### src/rtl/galaga_lib.sv
// Shared Galaga definitions: key codes, playfield limits, ship geometry and the missile types
// used by the player missile scheduler.
package galaga_lib;

    localparam logic [7:0] SPACE_KEY = 8'h2C;

    localparam logic [9:0] X_Min     = 10'd0;
    localparam logic [9:0] Y_Min     = 10'd0;
    localparam logic [9:0] ShipXSize = 10'd16;
    localparam logic [9:0] ShipYSize = 10'd16;

    typedef enum logic {READY, COOL} fire_state_t;

    typedef struct packed {
        logic       act;
        logic [9:0] x;
        logic [9:0] y;
    } missile_t;

endpackage

### src/rtl/missile_slot.sv
// One missile slot: spawn on launch, retire on hit or at the top edge, otherwise climb one
// step per frame; also reports whether the current pixel falls inside this missile.
module missile_slot
    import galaga_lib::*;
#(
    parameter int MISSILE_STEP = 4,
    parameter int MISSILE_W    = 2,
    parameter int MISSILE_H    = 8
) (
    input  logic       frame_clk,
    input  logic       Reset_n,
    input  logic       launch,
    input  logic [9:0] spawnX,
    input  logic [9:0] spawnY,
    input  logic       hit,
    input  logic [9:0] DrawX,
    input  logic [9:0] DrawY,
    output missile_t   slot,
    output logic       pixelOn
);

    localparam logic [9:0] STEP     = 10'(MISSILE_STEP);
    localparam logic [9:0] RETIRE_Y = 10'(Y_Min + STEP);

    logic [10:0] xEnd;
    logic [10:0] yEnd;

    // NOTE: slot registers take the asynchronous reset like any other state, so a reset
    // mid-flight clears them immediately instead of waiting for a frame edge.
    always_ff @(posedge frame_clk or negedge Reset_n) begin
        if (!Reset_n) begin
            slot <= '0;
        end else if (launch) begin
            slot <= '{act: 1'b1, x: spawnX, y: spawnY};
        end else if (slot.act) begin
            // NOTE: non-blocking assignments: every field updates from its pre-edge value.
            if (hit || slot.y < RETIRE_Y) begin
                slot.act <= 1'b0;
            end else begin
                slot.y <= slot.y - STEP;
            end
        end
    end

    // Extended by one bit so a missile hugging the right/bottom edge does not wrap its span.
    assign xEnd = {1'b0, slot.x} + 11'(MISSILE_W);
    assign yEnd = {1'b0, slot.y} + 11'(MISSILE_H);

    always_comb begin
        pixelOn = slot.act
                  && DrawX >= slot.x && {1'b0, DrawX} <= xEnd
                  && DrawY >= slot.y && {1'b0, DrawY} <= yEnd;
    end

endmodule

### src/rtl/player_missile_ctrl.sv
// Player missile scheduler: SPACE edge detect, launch cooldown FSM and lowest-free slot
// allocation, with one missile_slot per concurrent missile.
module player_missile_ctrl
    import galaga_lib::*;
#(
    parameter int N_MISSILES   = 2,
    parameter int MISSILE_STEP = 4,
    parameter int COOLDOWN     = 8,
    parameter int MISSILE_W    = 2,
    parameter int MISSILE_H    = 8
) (
    input  logic                    frame_clk,
    input  logic                    Reset_n,
    input  logic [15:0]             keycode,
    input  logic [9:0]              ShipX,
    input  logic [9:0]              ShipY,
    input  logic [N_MISSILES-1:0]   MissileHit,
    input  logic [9:0]              DrawX,
    input  logic [9:0]              DrawY,
    output logic                    MissileOn,
    output logic [10*N_MISSILES-1:0] MissileX,
    output logic [10*N_MISSILES-1:0] MissileY,
    output logic [N_MISSILES-1:0]   MissileAct,
    output logic                    FireEvt
);

    localparam int CD_W = $clog2(COOLDOWN + 1);

    fire_state_t           state;
    logic [CD_W-1:0]       cooldown;
    logic                  spaceQ;
    logic                  spaceHeld;
    logic                  fireReq;
    logic                  spawnOk;
    logic [9:0]            spawnX;
    logic [9:0]            spawnY;
    logic                  slotFound;
    logic [N_MISSILES-1:0] launchVec;
    logic [N_MISSILES-1:0] onVec;

    assign spaceHeld = (keycode[7:0] == SPACE_KEY) || (keycode[15:8] == SPACE_KEY);
    assign fireReq   = spaceHeld && !spaceQ;

    // A ship too close to the top would spawn at a wrapped y, so such a launch is refused.
    assign spawnOk = ShipY >= 10'(MISSILE_H);
    assign spawnX  = ShipX + ShipXSize / 2 - 10'(MISSILE_W / 2);
    assign spawnY  = ShipY - 10'(MISSILE_H);

    // Lowest-index free slot wins; free/busy comes from registered act only.
    always_comb begin
        // NOTE: defaults first so every path assigns launchVec and slotFound (no latch).
        launchVec = '0;
        slotFound = 1'b0;
        for (int i = 0; i < N_MISSILES; i++) begin
            if (!MissileAct[i] && !slotFound) begin
                launchVec[i] = (state == READY) && fireReq && spawnOk;
                slotFound    = 1'b1;
            end
        end
    end

    always_ff @(posedge frame_clk or negedge Reset_n) begin
        if (!Reset_n) begin
            state    <= READY;
            cooldown <= '0;
            spaceQ   <= 1'b0;
            FireEvt  <= 1'b0;
        end else begin
            spaceQ  <= spaceHeld;
            FireEvt <= |launchVec;
            case (state)
                READY: begin
                    if (|launchVec) begin
                        state    <= COOL;
                        cooldown <= CD_W'(COOLDOWN);
                    end
                end
                COOL: begin
                    cooldown <= cooldown - CD_W'(1);
                    if (cooldown <= CD_W'(1)) begin
                        state <= READY;
                    end
                end
                default: state <= READY;
            endcase
        end
    end

    for (genvar i = 0; i < N_MISSILES; i++) begin : gSlot
        missile_t slot;

        missile_slot #(
            .MISSILE_STEP(MISSILE_STEP),
            .MISSILE_W   (MISSILE_W),
            .MISSILE_H   (MISSILE_H)
        ) uSlot (
            .frame_clk(frame_clk),
            .Reset_n  (Reset_n),
            .launch   (launchVec[i]),
            .spawnX   (spawnX),
            .spawnY   (spawnY),
            .hit      (MissileHit[i]),
            .DrawX    (DrawX),
            .DrawY    (DrawY),
            .slot     (slot),
            .pixelOn  (onVec[i])
        );

        assign MissileAct[i]        = slot.act;
        assign MissileX[10*i +: 10] = slot.x;
        assign MissileY[10*i +: 10] = slot.y;
    end

    assign MissileOn = |onVec;

endmodule

### config.mk
export PLATFORM = asap7
export DESIGN_NAME = player_missile_ctrl
export DESIGN_NICKNAME = d
export VERILOG_FILES = /design/src/rtl/galaga_lib.sv /design/src/rtl/missile_slot.sv /design/src/rtl/player_missile_ctrl.sv
export SDC_FILE = /design/constraint.sdc
export NUM_CORES = 1
export LEC_CHECK = 0
export ABC_AREA = 1
export BUFFER_PORTS_ARGS = -buffer_cell BUFx3_ASAP7_75t_R
export CELL_PAD_IN_SITES_DETAIL_PLACEMENT = 0
export CELL_PAD_IN_SITES_GLOBAL_PLACEMENT = 1
export CORE_MARGIN = 1.2
export CORE_UTILIZATION = 35
export CORNER = TC
export DETAILED_ROUTE_END_ITERATION = 12
export PLACE_DENSITY_LB_ADDON = 0.1
export SYNTH_ARGS = -nofsm -noshare
export SYNTH_HDL_FRONTEND = slang
export SYNTH_SLANG_ARGS = --single-unit
### constraint.sdc
# times in ps, capacitances in fF
create_clock -name frame_clk -period 470 [get_ports frame_clk]
set_clock_uncertainty 20 [all_clocks]
set_input_delay 47 -clock frame_clk [delete_from_list [all_inputs] [get_ports frame_clk]]
set_output_delay 47 -clock frame_clk [all_outputs]
set_load 0.5 [all_outputs]
==> results by group, run 1 <==
STA
  – Hold slack: 0.1494 ps
  – Final setup viols: 0
  – Max-slew violations: 0
  – TNS Setup: 0 ps
  – Final cycle utilization of the critical path: 0.9625
  – Max_slew headroom: 0.4730
  – Post-layout min period: 452.4 ps
  – Worst Max-Slew Pin Slew: between 150 and 200 ps
  – Max Freq: 2211 MHz
  – Final Hold Viols: 0

Setup path
  – Setup crit end kind: output pin
  – Worst path required time: 403 ps
  – CP Class: reg2out
  – Crit path launch type: register
  – CP Max Fanout: 4
  – Crit path cell chain: BUFx3, XOR2x2, XOR2x2, OR4x1, NOR2x1, NAND2x1, AOI21x1, OAI21x1, NAND2x1, BUFx3
  – Crit-path max cell delay: 79 ps
  – Arr. time, crit path: 385 ps
  – Crit-path slowest cell: DFFASRHQNx1

Min path
  – Worst min path class: in2async

Outcome
  – Outcome: completed

Global routing
  – Most crowded layer after global routing: M2
  – M3 Use GR: 0.1452
  – M4 Track Usage GR: 0.02165
  – Largest net degree at the start of global routing: 50
  – First-pass GRT wire length: about 3400 um
  – Tot GR Track Use: 0.07651
  – Grt total ovfl: 0
  – Number of global-route vias before repair: 6365
  – Grt M2 use: 0.1921

Die
  – Die Wd: 18.51 um
  – Die ar.: 342.5 um^2
  – Die Y: 18.51 um
  – # IOs: 104
  – Core Rows: 59
  – Core Area: about 260 um^2
  – Initial Util: 0.3555

Drt
  – Routed Antenna Nets: 0
  – WL/cell: between 2 and 2.5 um
  – Total iterations of the first detailed-routing run: 3
  – Routed vias: 6901
  – WL final: around 2200 um
  – Routed vias/inst: 6.529
  – Starting DRC count in detailed routing: 96
  – Residual DRC: 0

Finish
  – Final Util: 0.4229
  – Layout area overhead: 18.98%
  – Sequential Area: 18.57 um^2
  – Multi-input gate area: 64.57 um^2
  – Finished Cell Area: 108.1 um^2
  – Nets: 998
  – Post-route insts no fill: 1057
  – Fraction of layout cells with a size suffix above 1: 0.3536
  – Inserted Diodes: 0
  – Fillers: about 1400

CTS
  – TritonCTS sink count: slightly below 50
  – Worst-Skew Late Latency: around 62 ps
  – CTS Root Cell: BUFx4
  – CTS H-tree lvls: 2
  – CTS buffer count: 5
  – CTS Buffer Depth: 2
  – CTS clk-pin slew, worst paths: 29 ps
  – CTS tree: built

Synth
  – Main synth FF type: DFFASRHQNx1
  – Cell variety after synth: 40
  – Syn. warnings: 1
  – Proportion of netlist area held by the largest area contributor: 0.2045
  – Post-synth ARST share: 1.000
  – Synth Register Bits: approximately 50
  – Cell taking the most area after synthesis: DFFASRHQNx1
  – Synth area leaders: DFFASRHQNx1, NAND2x1, NOR2x1
  – Synthesized cell area: ~91 um^2
  – Register area share after synthesis: 0.2045
  – Mean Syn Cell Area: between 0.1 and 0.15 um^2
  – Cells after Synth: 761

Place
  – Placed cell count: between 1000 and 1500
  – Port buffer count: 103
  – Placed inst area: between 100 and 150 um^2
  – Post-DP HPWL: about 1800 um
  – RePlAce Congestion: ~0.55

Pwr
  – Cell Pwr Density: roughly 6200 nW/um^2
  – Maximum VDD drop: 0.002692 V
  – Leak Pwr: 85.90 nW

Run
  – Max Cap Viol: 0
registers in the layout, indices dropped and copies added (netlist names):
register          count
gSlot.uSlot.slot     42
cooldown              4
FireEvt               1
spaceQ                1
state                 1
cell usage after synthesis, types with 2 or more instances:
cell type	n
NAND2x1	113
NOR2x1	98
INVx1	89
OAI21x1	68
XOR2x2	53
DFFASRHQNx1	49
AOI21x1	47
AO21x1	32
AND2x2	24
NAND3x1	22
MAJx2	17
BUFx2	15
XNOR2x2	15
OA21x2	11
OR2x2	10
OR3x1	10
NAND2x2	9
AND4x1	8
NOR3x1	8
AND3x1	7
BUFx3	7
INVx2	7
NOR2x2	7
BUFx6f	4
AO22x1	3
AOI22x1	3
BUFx4f	3
OAI22x1	3
AND2x4	2
AND5x1	2
BUFx12f	2
INVx11	2
INVx4	2
OR3x2	2
OR4x1	2
path summary, 6_finish.rpt:
check | slack [ps] | cells past startpoint | from | endpoint
min | 0.1 | 2 | Reset_n | gSlot[0].uSlot.slot[16]$_DFFE_PN0P_
max | 18 | 10 | gSlot[0].uSlot.slot[4]$_DFFE_PN0P_ | MissileOn
max reg2reg | 92 | 12 | gSlot[0].uSlot.slot[4]$_DFFE_PN0P_ | gSlot[0].uSlot.slot[4]$_DFFE_PN0P_
min in group frame_clk | 3 | 4 | ShipY[0] | gSlot[1].uSlot.slot[0]$_DFFE_PN0P_
min reg2reg | 40 | 1 | cooldown[0]$_DFFE_PN0P_ | cooldown[0]$_DFFE_PN0P_
max in group asynchronous | 387 | 2 | Reset_n | gSlot[1].uSlot.slot[5]$_DFFE_PN0P_
layout make-up:
| type | count | area share |
|---|---|---|
| clock buffers | 6 | 0.006342 |
| clock inverters | 2 | 0.001484 |
| inverters | 101 | 0.04628 |
| multi-input cells | 579 | 0.5976 |
| flip-flops and latches | 49 | 0.1719 |
| well taps | 118 | 0.03184 |
| tie cells | 49 | 0.01984 |
| repair buffers | 153 | 0.1247 |
repair_timing:
item / CTS / global route
endpoints found under the hold margin: 56 / 0
setup buffers: 10 / 25
pin swaps: 0 / 16
resized for setup: 1 / 8
setup endpoints to repair: 1 / 1
hold buffers: 6 / 0
critical path: cells and delay by family, from the launching register on:
kind	cells	cell delay, ps
AO/OA/AOI/OAI	2	31
XOR/XNOR	2	75
buffers and inverters	2	59
flip-flops	1	79
AND/OR/NAND/NOR	4	79
per-layer routing:
metal	routed length [um]	part of all wire
M3	1010	0.47
M7	0	0
M5	45	0.021
M4	149	0.069
M6	0	0
M2	959	0.44
power breakdown:
group	switching [W]	internal, W
logic	0.000231	0.000209
registers	0.0000312	0.000126
clock network	0.0000441	0.0000285
total	0.000306	0.000363
through the flow:
stage               total power [W]  setup WS, ps
global route              0.0007009        -1.637
floorplan                 0.0005243         99.61
CTS                       0.0006667         2.369
global placement          0.0005851         53.86
finish                    0.0006693         17.63
detailed placement        0.0005866         49.60
kinds of logic (layout without fill, tap and decap cells):
kind of cell	after synthesis	count (layout)	share of synthesized area
AOI/OAI and AO/OA	170	170	0.2106
buffers and inverters	132	262	0.08942
other	1	49	0.0004816
adders and majority gates	17	17	0.02456
DFF	49	49	0.2045
and+or+nand+nor	324	324	0.3503
xor gates and xnor gates	68	68	0.1201
cell usage in the layout (no fill, tap or decap), types with 8 or more instances in the layout:
cell and n:
INVx1 88, OAI21x1 68, AND4x1 8, AOI21x1 47, OR2x2 10, NAND2x2 11, AND2x2 24, NAND3x1 21
NAND2x1 111, DFFASRHQNx1 49, TIEHIx1 49, XNOR2x2 15, MAJx2 17, NOR2x2 9, AO21x1 32, BUFx3 144
XOR2x2 53, NOR2x1 96, OR3x1 10, OA21x2 11
Note: power is estimated with default switching activity, not from simulation.
==> run 2, diff against run 1 <==
Clock period 470 ps to 370 ps, I/O delays scaled along.
==> run 2 against run 1 <==
- the flow now finishes with violations (setup timing)
- non-clock buffer count rose by 51
- via count rose by 1.9%
- core utilization rose by 2.0 points
- routed wire length rose by 3.7%
- power rose by 36%
- clock-buffer cell count did not move
- register-to-register slack got worse by 92 ps
- flip-flop and latch count did not move
- critical path depth did not move
- hold slack improved by 0.82 ps
- combinational power rose by 42%
- critical path type unchanged
- largest cell class unchanged
==> results by group, run 2 (synthesis results as in run 1) <==
Outcome
  – Outcome: complete, but fails checks
  – Failing checks: setup timing

Global routing
  – Grt total ovfl: 0
  – Largest net degree at the start of global routing: 32
  – Tot GR Track Use: 0.07851
  – First-pass GRT wire length: 3454 um
  – Number of global-route vias before repair: 6739

Finish
  – Layout area overhead: 24.59%
  – Biggest registers after layout: gSlot.uSlot.slot (42), cooldown (4)
  – Biggest register: gSlot.uSlot.slot
  – Inserted Diodes: 0
  – Post-route insts no fill: 1107
  – Fillers: 1410
  – Largest register FFs: 42
  – Nets: about 1000
  – Fraction of layout cells with a size suffix above 1: 0.3883
  – Most common cell after layout, fill and taps aside: BUFx3
  – Most frequent cells in the layout: BUFx3, NAND2x1, NOR2x1

Run
  – Max Cap Viol: 0

Pwr
  – Cell Pwr Density: between 8000 and 9000 nW/um^2
  – Maximum VDD drop: between 0.003 and 0.004 V
  – Leak Pwr: 93.76 nW

CTS
  – CTS Root Cell: BUFx4
  – TritonCTS sink count: 49
  – CTS clk-pin slew, worst paths: just over 30 ps
  – Worst-Skew Late Latency: 61 ps
  – CTS Buffer Depth: 2
  – CTS H-tree lvls: 2
  – CTS buffer count: 5
  – CTS tree: built

Place
  – RePlAce Congestion: 0.5619
  – Port buffer count: 103
  – Placed cell count: 1060
  – Post-DP HPWL: between 1500 and 2000 um

Setup path
  – CP Class: reg2out
  – Worst setup startpoint: gSlot[0].uSlot.slot[4]$_DFFE_PN0P_
  – Crit path launch type: register
  – Worst path required time: 313 ps
  – CP Max Fanout: 4
  – Reg2reg setup slack: 0.1 ps
  – Worst r2r path cells: 12
  – Setup crit end kind: output pin
  – R2r endpoint: gSlot[0].uSlot.slot[5]$_DFFE_PN0P_
  – Arr. time, crit path: between 300 and 400 ps
  – R2R Path Start: gSlot[0].uSlot.slot[4]$_DFFE_PN0P_

Drt
  – WL/cell: between 2 and 2.5 um
  – WL final: 2245 um
  – M2 wire length: 965 um
  – Starting DRC count in detailed routing: 64
  – Routed Antenna Nets: 0
  – WL M3: 1054 um
  – Residual DRC: 0
  – WL M4: 172 um
  – Routed vias/inst: 6.355
  – Total iterations of the first detailed-routing run: 3
  – Routed vias: 7035

Die
  – Die Y: 18.51 um
  – Initial Util: 0.3555
  – Die Wd: about 19 um
  – # IOs: between 100 and 150
  – Core Area: 255.5 um^2
  – Core Rows: 59
  – Die ar.: 342.5 um^2

STA
  – Max Freq: approximately 2300 MHz
  – RSZ-0062 raised after global routing: yes
  – Worst Max-Slew Pin Slew: 150.2 ps
  – Final Hold Viols: 0
  – Post-layout min period: ~430 ps
  – Max_slew headroom: 0.5306
  – Final WS setup: -61.03 ps
  – TNS Setup: -61.03 ps
  – Final cycle utilization of the critical path: 1.165
  – Max-slew violations: 0
  – Final setup viols: 1

Min path
  – Worst min path class: in2async
-- run 2: cell count changes in the layout (fill, tap and decap cells not counted), sizes merged --
cell / previous run / this run
BUF: 159 / 210
INV: 103 / 102
-- run 2: critical path, stage by stage (launching register included) --
cell	delay (ps)
DFFASRHQNx1	81
BUFx6f	31
XOR2x2	40
XOR2x2	30
OR4x1	35
NOR2x1	15
NAND2x1	12
AOI21x1	17
OAI21x1	15
NAND2x1	17
BUFx3	19
-- run 2: timing repair --
item | CTS | global route
pin swaps | 10 | 8
resized for setup | 10 | 5
hold buffers | 18 | 1
endpoints found under the setup margin | 1 | 10
setup buffers | 9 | 12
hold endpoints to repair | 63 | 1
-- run 2: power breakdown --
group	switching [W]	internal (W)
clock	0.0000556	0.0000351
sequential	0.0000352	0.000159
combinational	0.000316	0.000311
total	0.000406	0.000506
-- run 2: area by class of cell --
class | instances | area, um^2 | area share
Inverter | 101 | 4.986 | 0.04407
Timing Repair Buffer | 204 | 18.39 | 0.1625
Tie cell | 49 | 2.143 | 0.01894
Clock buffer | 6 | 0.6853 | 0.006056
Clock inverter | 1 | 0.08748 | 0.0007731
Sequential cell | 49 | 18.57 | 0.1642
Tap cell | 118 | 3.441 | 0.03041
Multi-Input combinational cell | 579 | 64.85 | 0.5731
-- run 2: worst max-delay path by stage --
stage / slack, ps / to / cells after the start
after detailed placement: 2 / MissileOn / 13
after global routing: -77 / MissileOn / 13
after CTS: -61 / MissileOn / 12
final: -61 / MissileOn / 10
after floorplan: 10 / MissileOn / 13
after global placement: 5 / MissileOn / 10
-- run 2: through the flow --
stage               hold slack (ps)  utilization  total power, W  worst slack (ps)  area (um^2)
CTS                          0.2887       0.4369       0.0009008            -61.00        111.6
global placement              42.44       0.4216       0.0007772             4.953        107.7
floorplan                    -4.163            -       0.0006660             9.613        92.92
finish                       0.9722       0.4429       0.0009123            -61.03        113.2
global route                 0.4641       0.4429       0.0009532            -77.04        113.2
detailed placement            43.40       0.4216       0.0007811             2.208        107.7
-- run 2: per-layer routing --
layer | track usage | vias up | share of wire
M3 | 0.1541 | 300 | 0.47
M5 | 0.01466 | 0 | 0.024
M1 | - | 2824 | -
M2 | 0.1902 | 3856 | 0.43
M6 | 0 | 0 | 0
M4 | 0.02323 | 55 | 0.077
M7 | 0 | - | 0
==> run 3, diff against run 2 <==
Settings changed: CELL_PAD_IN_SITES_DETAIL_PLACEMENT 0 to not set, CELL_PAD_IN_SITES_GLOBAL_PLACEMENT 1 to not set, CORE_UTILIZATION 35 to 50, PLACE_DENSITY set to 0.75, PLACE_DENSITY_LB_ADDON 0.1 to not set.
==> run 3 against run 2 <==
- the run still ends with setup timing unresolved
- core utilization rose by 20 points
- worst setup slack barely moved
- final cell count fell by 1.4%
- cell area barely moved
- combinational power fell by 0.6%
- hold slack improved by 1.4 ps
- register-to-register slack improved by 5 ps
- maximum frequency barely moved
- power rose by 0.60%
- sequential share of layout area barely moved
- sequential power barely moved
- critical endpoint unchanged
==> results by group, run 3 (synthesis results as in run 1) <==
Setup path
  – Arr. time, crit path: 374 ps
  – Setup crit end kind: output pin
  – Crit-path slowest cell: DFFASRHQNx1
  – Worst r2r path cells: 13
  – Crit path launch type: register
  – Worst path required time: 313 ps
  – R2R Path Start: gSlot[0].uSlot.slot[4]$_DFFE_PN0P_
  – Reg2reg setup slack: 5 ps
  – CP Class: reg2out
  – R2r endpoint: gSlot[0].uSlot.slot[3]$_DFFE_PN0P_
  – CP Max Fanout: 5
  – Crit-path max cell delay: 78 ps
  – Crit path cell chain: BUFx6f, BUFx6f, OAI21x1, NAND2x1, XOR2x2, AOI21x1, AOI21x1, OAI21x1, AOI21x1, OAI21x1, NAND2x1, BUFx3

Min path
  – Hold wc startpoint: ShipY[9]
  – Hold depth: 4
  – Worst Hold Path EP: gSlot[1].uSlot.slot[9]$_DFFE_PN0P_
  – Worst min path class: in2reg

Finish
  – Layout area overhead: 24.69%
  – Fraction of layout cells with a size suffix above 1: 0.3948
  – Most frequent cells in the layout: BUFx3, NAND2x1, NOR2x1
  – Most common cell after layout, fill and taps aside: BUFx3
  – Finished Cell Area: around 110 um^2
  – Biggest registers after layout: gSlot.uSlot.slot (42), cooldown (4)
  – Biggest register: gSlot.uSlot.slot
  – Largest register FFs: 42
  – Nets: 1052
  – Inserted Diodes: 0

Global routing
  – Largest net degree at the start of global routing: 45
  – Tot GR Track Use: 0.09648
  – First-pass GRT wire length: 3140 um
  – Number of global-route vias before repair: 6707
  – Grt total ovfl: 0

STA
  – Worst Max-Slew Pin Slew: 206.0 ps
  – Max Freq: 2320 MHz
  – Final cycle utilization of the critical path: 1.165
  – TNS Setup: -61.01 ps
  – Max_slew headroom: 0.3564
  – Final Hold Viols: 0
  – RSZ-0062 raised after global routing: yes
  – Final setup viols: 1
  – Post-layout min period: 431.0 ps
  – Final WS setup: -61.01 ps
  – Max-slew violations: 0

Die
  – # IOs: 104
  – Core Area: 177.2 um^2
  – Core Rows: 49
  – Initial Util: 0.5126
  – Die Wd: approximately 16 um
  – Die Y: 15.88 um
  – Die ar.: 252.1 um^2

Pwr
  – Maximum VDD drop: 0.002839 V
  – Cell Pwr Density: 8104 nW/um^2
  – Leak Pwr: 94.32 nW

CTS
  – CTS buffer count: 5
  – TritonCTS sink count: 49
  – CTS Buffer Depth: 2
  – CTS clk-pin slew, worst paths: 30 ps
  – CTS Root Cell: BUFx4
  – CTS tree: built
  – CTS H-tree lvls: 2
  – Worst-Skew Late Latency: 60 ps

Drt
  – Residual DRC: 0
  – Starting DRC count in detailed routing: 80
  – Total iterations of the first detailed-routing run: 2
  – Routed Antenna Nets: 0
  – Routed vias: 7032
  – Routed vias/inst: about 6.4
  – M2 wire length: 737 um
  – WL/cell: 1.774 um
  – WL final: roughly 1900 um
  – WL M4: 176 um
  – WL M3: 960 um

Run
  – Max Cap Viol: 0

Place
  – RePlAce Congestion: about 0.6
  – Worst slack, placed: -7.463 ps
  – Placed inst area: 105.9 um^2
  – Port buffer count: 103
  – Post-DP HPWL: 1602 um

Outcome
  – Outcome: complete, but fails checks
  – Failing checks: setup timing
[run 3: cell count changes in the layout (fill, tap and decap cells not counted)]
cell	change
BUFx6f	-2
INVx5	+1
NAND2x2	+3
AND5x2	+1
INVx4	-1
AND5x1	-1
BUFx3	+2
BUFx10	+1
NAND2x1	-3
BUFx2	+3
[run 3: layer usage]
layer | part of all wire | global-route usage
M7 | 0 | 0
M2 | 0.38 | 0.2146
M4 | 0.091 | 0.02808
M5 | 0.031 | 0.02021
M3 | 0.50 | 0.2038
M6 | 0 | 0
[run 3: how the worst max path moves through the flow]
stage	start	end	slack, ps
6_report	gSlot[1].uSlot.slot[3]$_DFFE_PN0P_	MissileOn	-61
5_1_grt	gSlot[0].uSlot.slot[13]$_DFFE_PN0P_	MissileOn	-74
3_3_place_gp	gSlot[0].uSlot.slot[3]$_DFFE_PN0P_	MissileOn	-4
2_1_floorplan	gSlot[0].uSlot.slot[11]$_DFFE_PN0P_	MissileOn	10
3_5_place_dp	gSlot[0].uSlot.slot[3]$_DFFE_PN0P_	MissileOn	-7
4_1_cts	gSlot[1].uSlot.slot[3]$_DFFE_PN0P_	MissileOn	-58
[run 3: power breakdown]
part,total (W),switching (W),internal [W]
Combinational,0.000623,0.000314,0.000310
Clock,0.000102,0.0000549,0.0000467
Sequential,0.000193,0.0000334,0.000159
Total,0.000918,0.000402,0.000516
[run 3: worst max-delay path, delay by kind of cell (launching register included)]
family | cells | cell delay [ps]
AND/OR/NAND/NOR | 2 | 35
AO/OA/AOI/OAI | 6 | 91
flip-flops | 1 | 78
buffers and inverters | 3 | 69
XOR/XNOR | 1 | 37
[run 3: what timing repair did]
item | CTS | global route
endpoints found under the setup margin | 1 | 11
setup buffers | 24 | 10
gates resized for setup | 18 | 3
hold buffers | 21 | 1
endpoints found under the hold margin | 65 | 1
pin swaps | 23 | 20
[run 3: per-stage QoR]
| stage | hold slack, ps | std cells | utilization | total power [W] |
|---|---|---|---|---|
| final | 2.402 | 1091 | 0.6392 | 0.0009178 |
| after global routing | 0.8401 | 1091 | 0.6392 | 0.0009573 |
| after CTS | 1.675 | 1080 | 0.6327 | 0.0009120 |
| after detailed placement | 42.66 | 1027 | 0.5979 | 0.0007645 |
| after global placement | 41.94 | 1027 | 0.5979 | 0.0007621 |
| after floorplan | -4.163 | 809 | - | 0.0006660 |
[run 3: cell type report]
| class | instances | area, um^2 |
|---|---|---|
| Fill cell | 973 | 63.93 |
| Inverter | 101 | 4.986 |
| Tap cell | 98 | 2.858 |
| Multi-Input combinational cell | 579 | 65.20 |
| Clock inverter | 1 | 0.1021 |
| Tie cell | 49 | 2.143 |
| Clock buffer | 7 | 0.8894 |
| Sequential cell | 49 | 18.57 |
| Timing Repair Buffer | 207 | 18.49 |
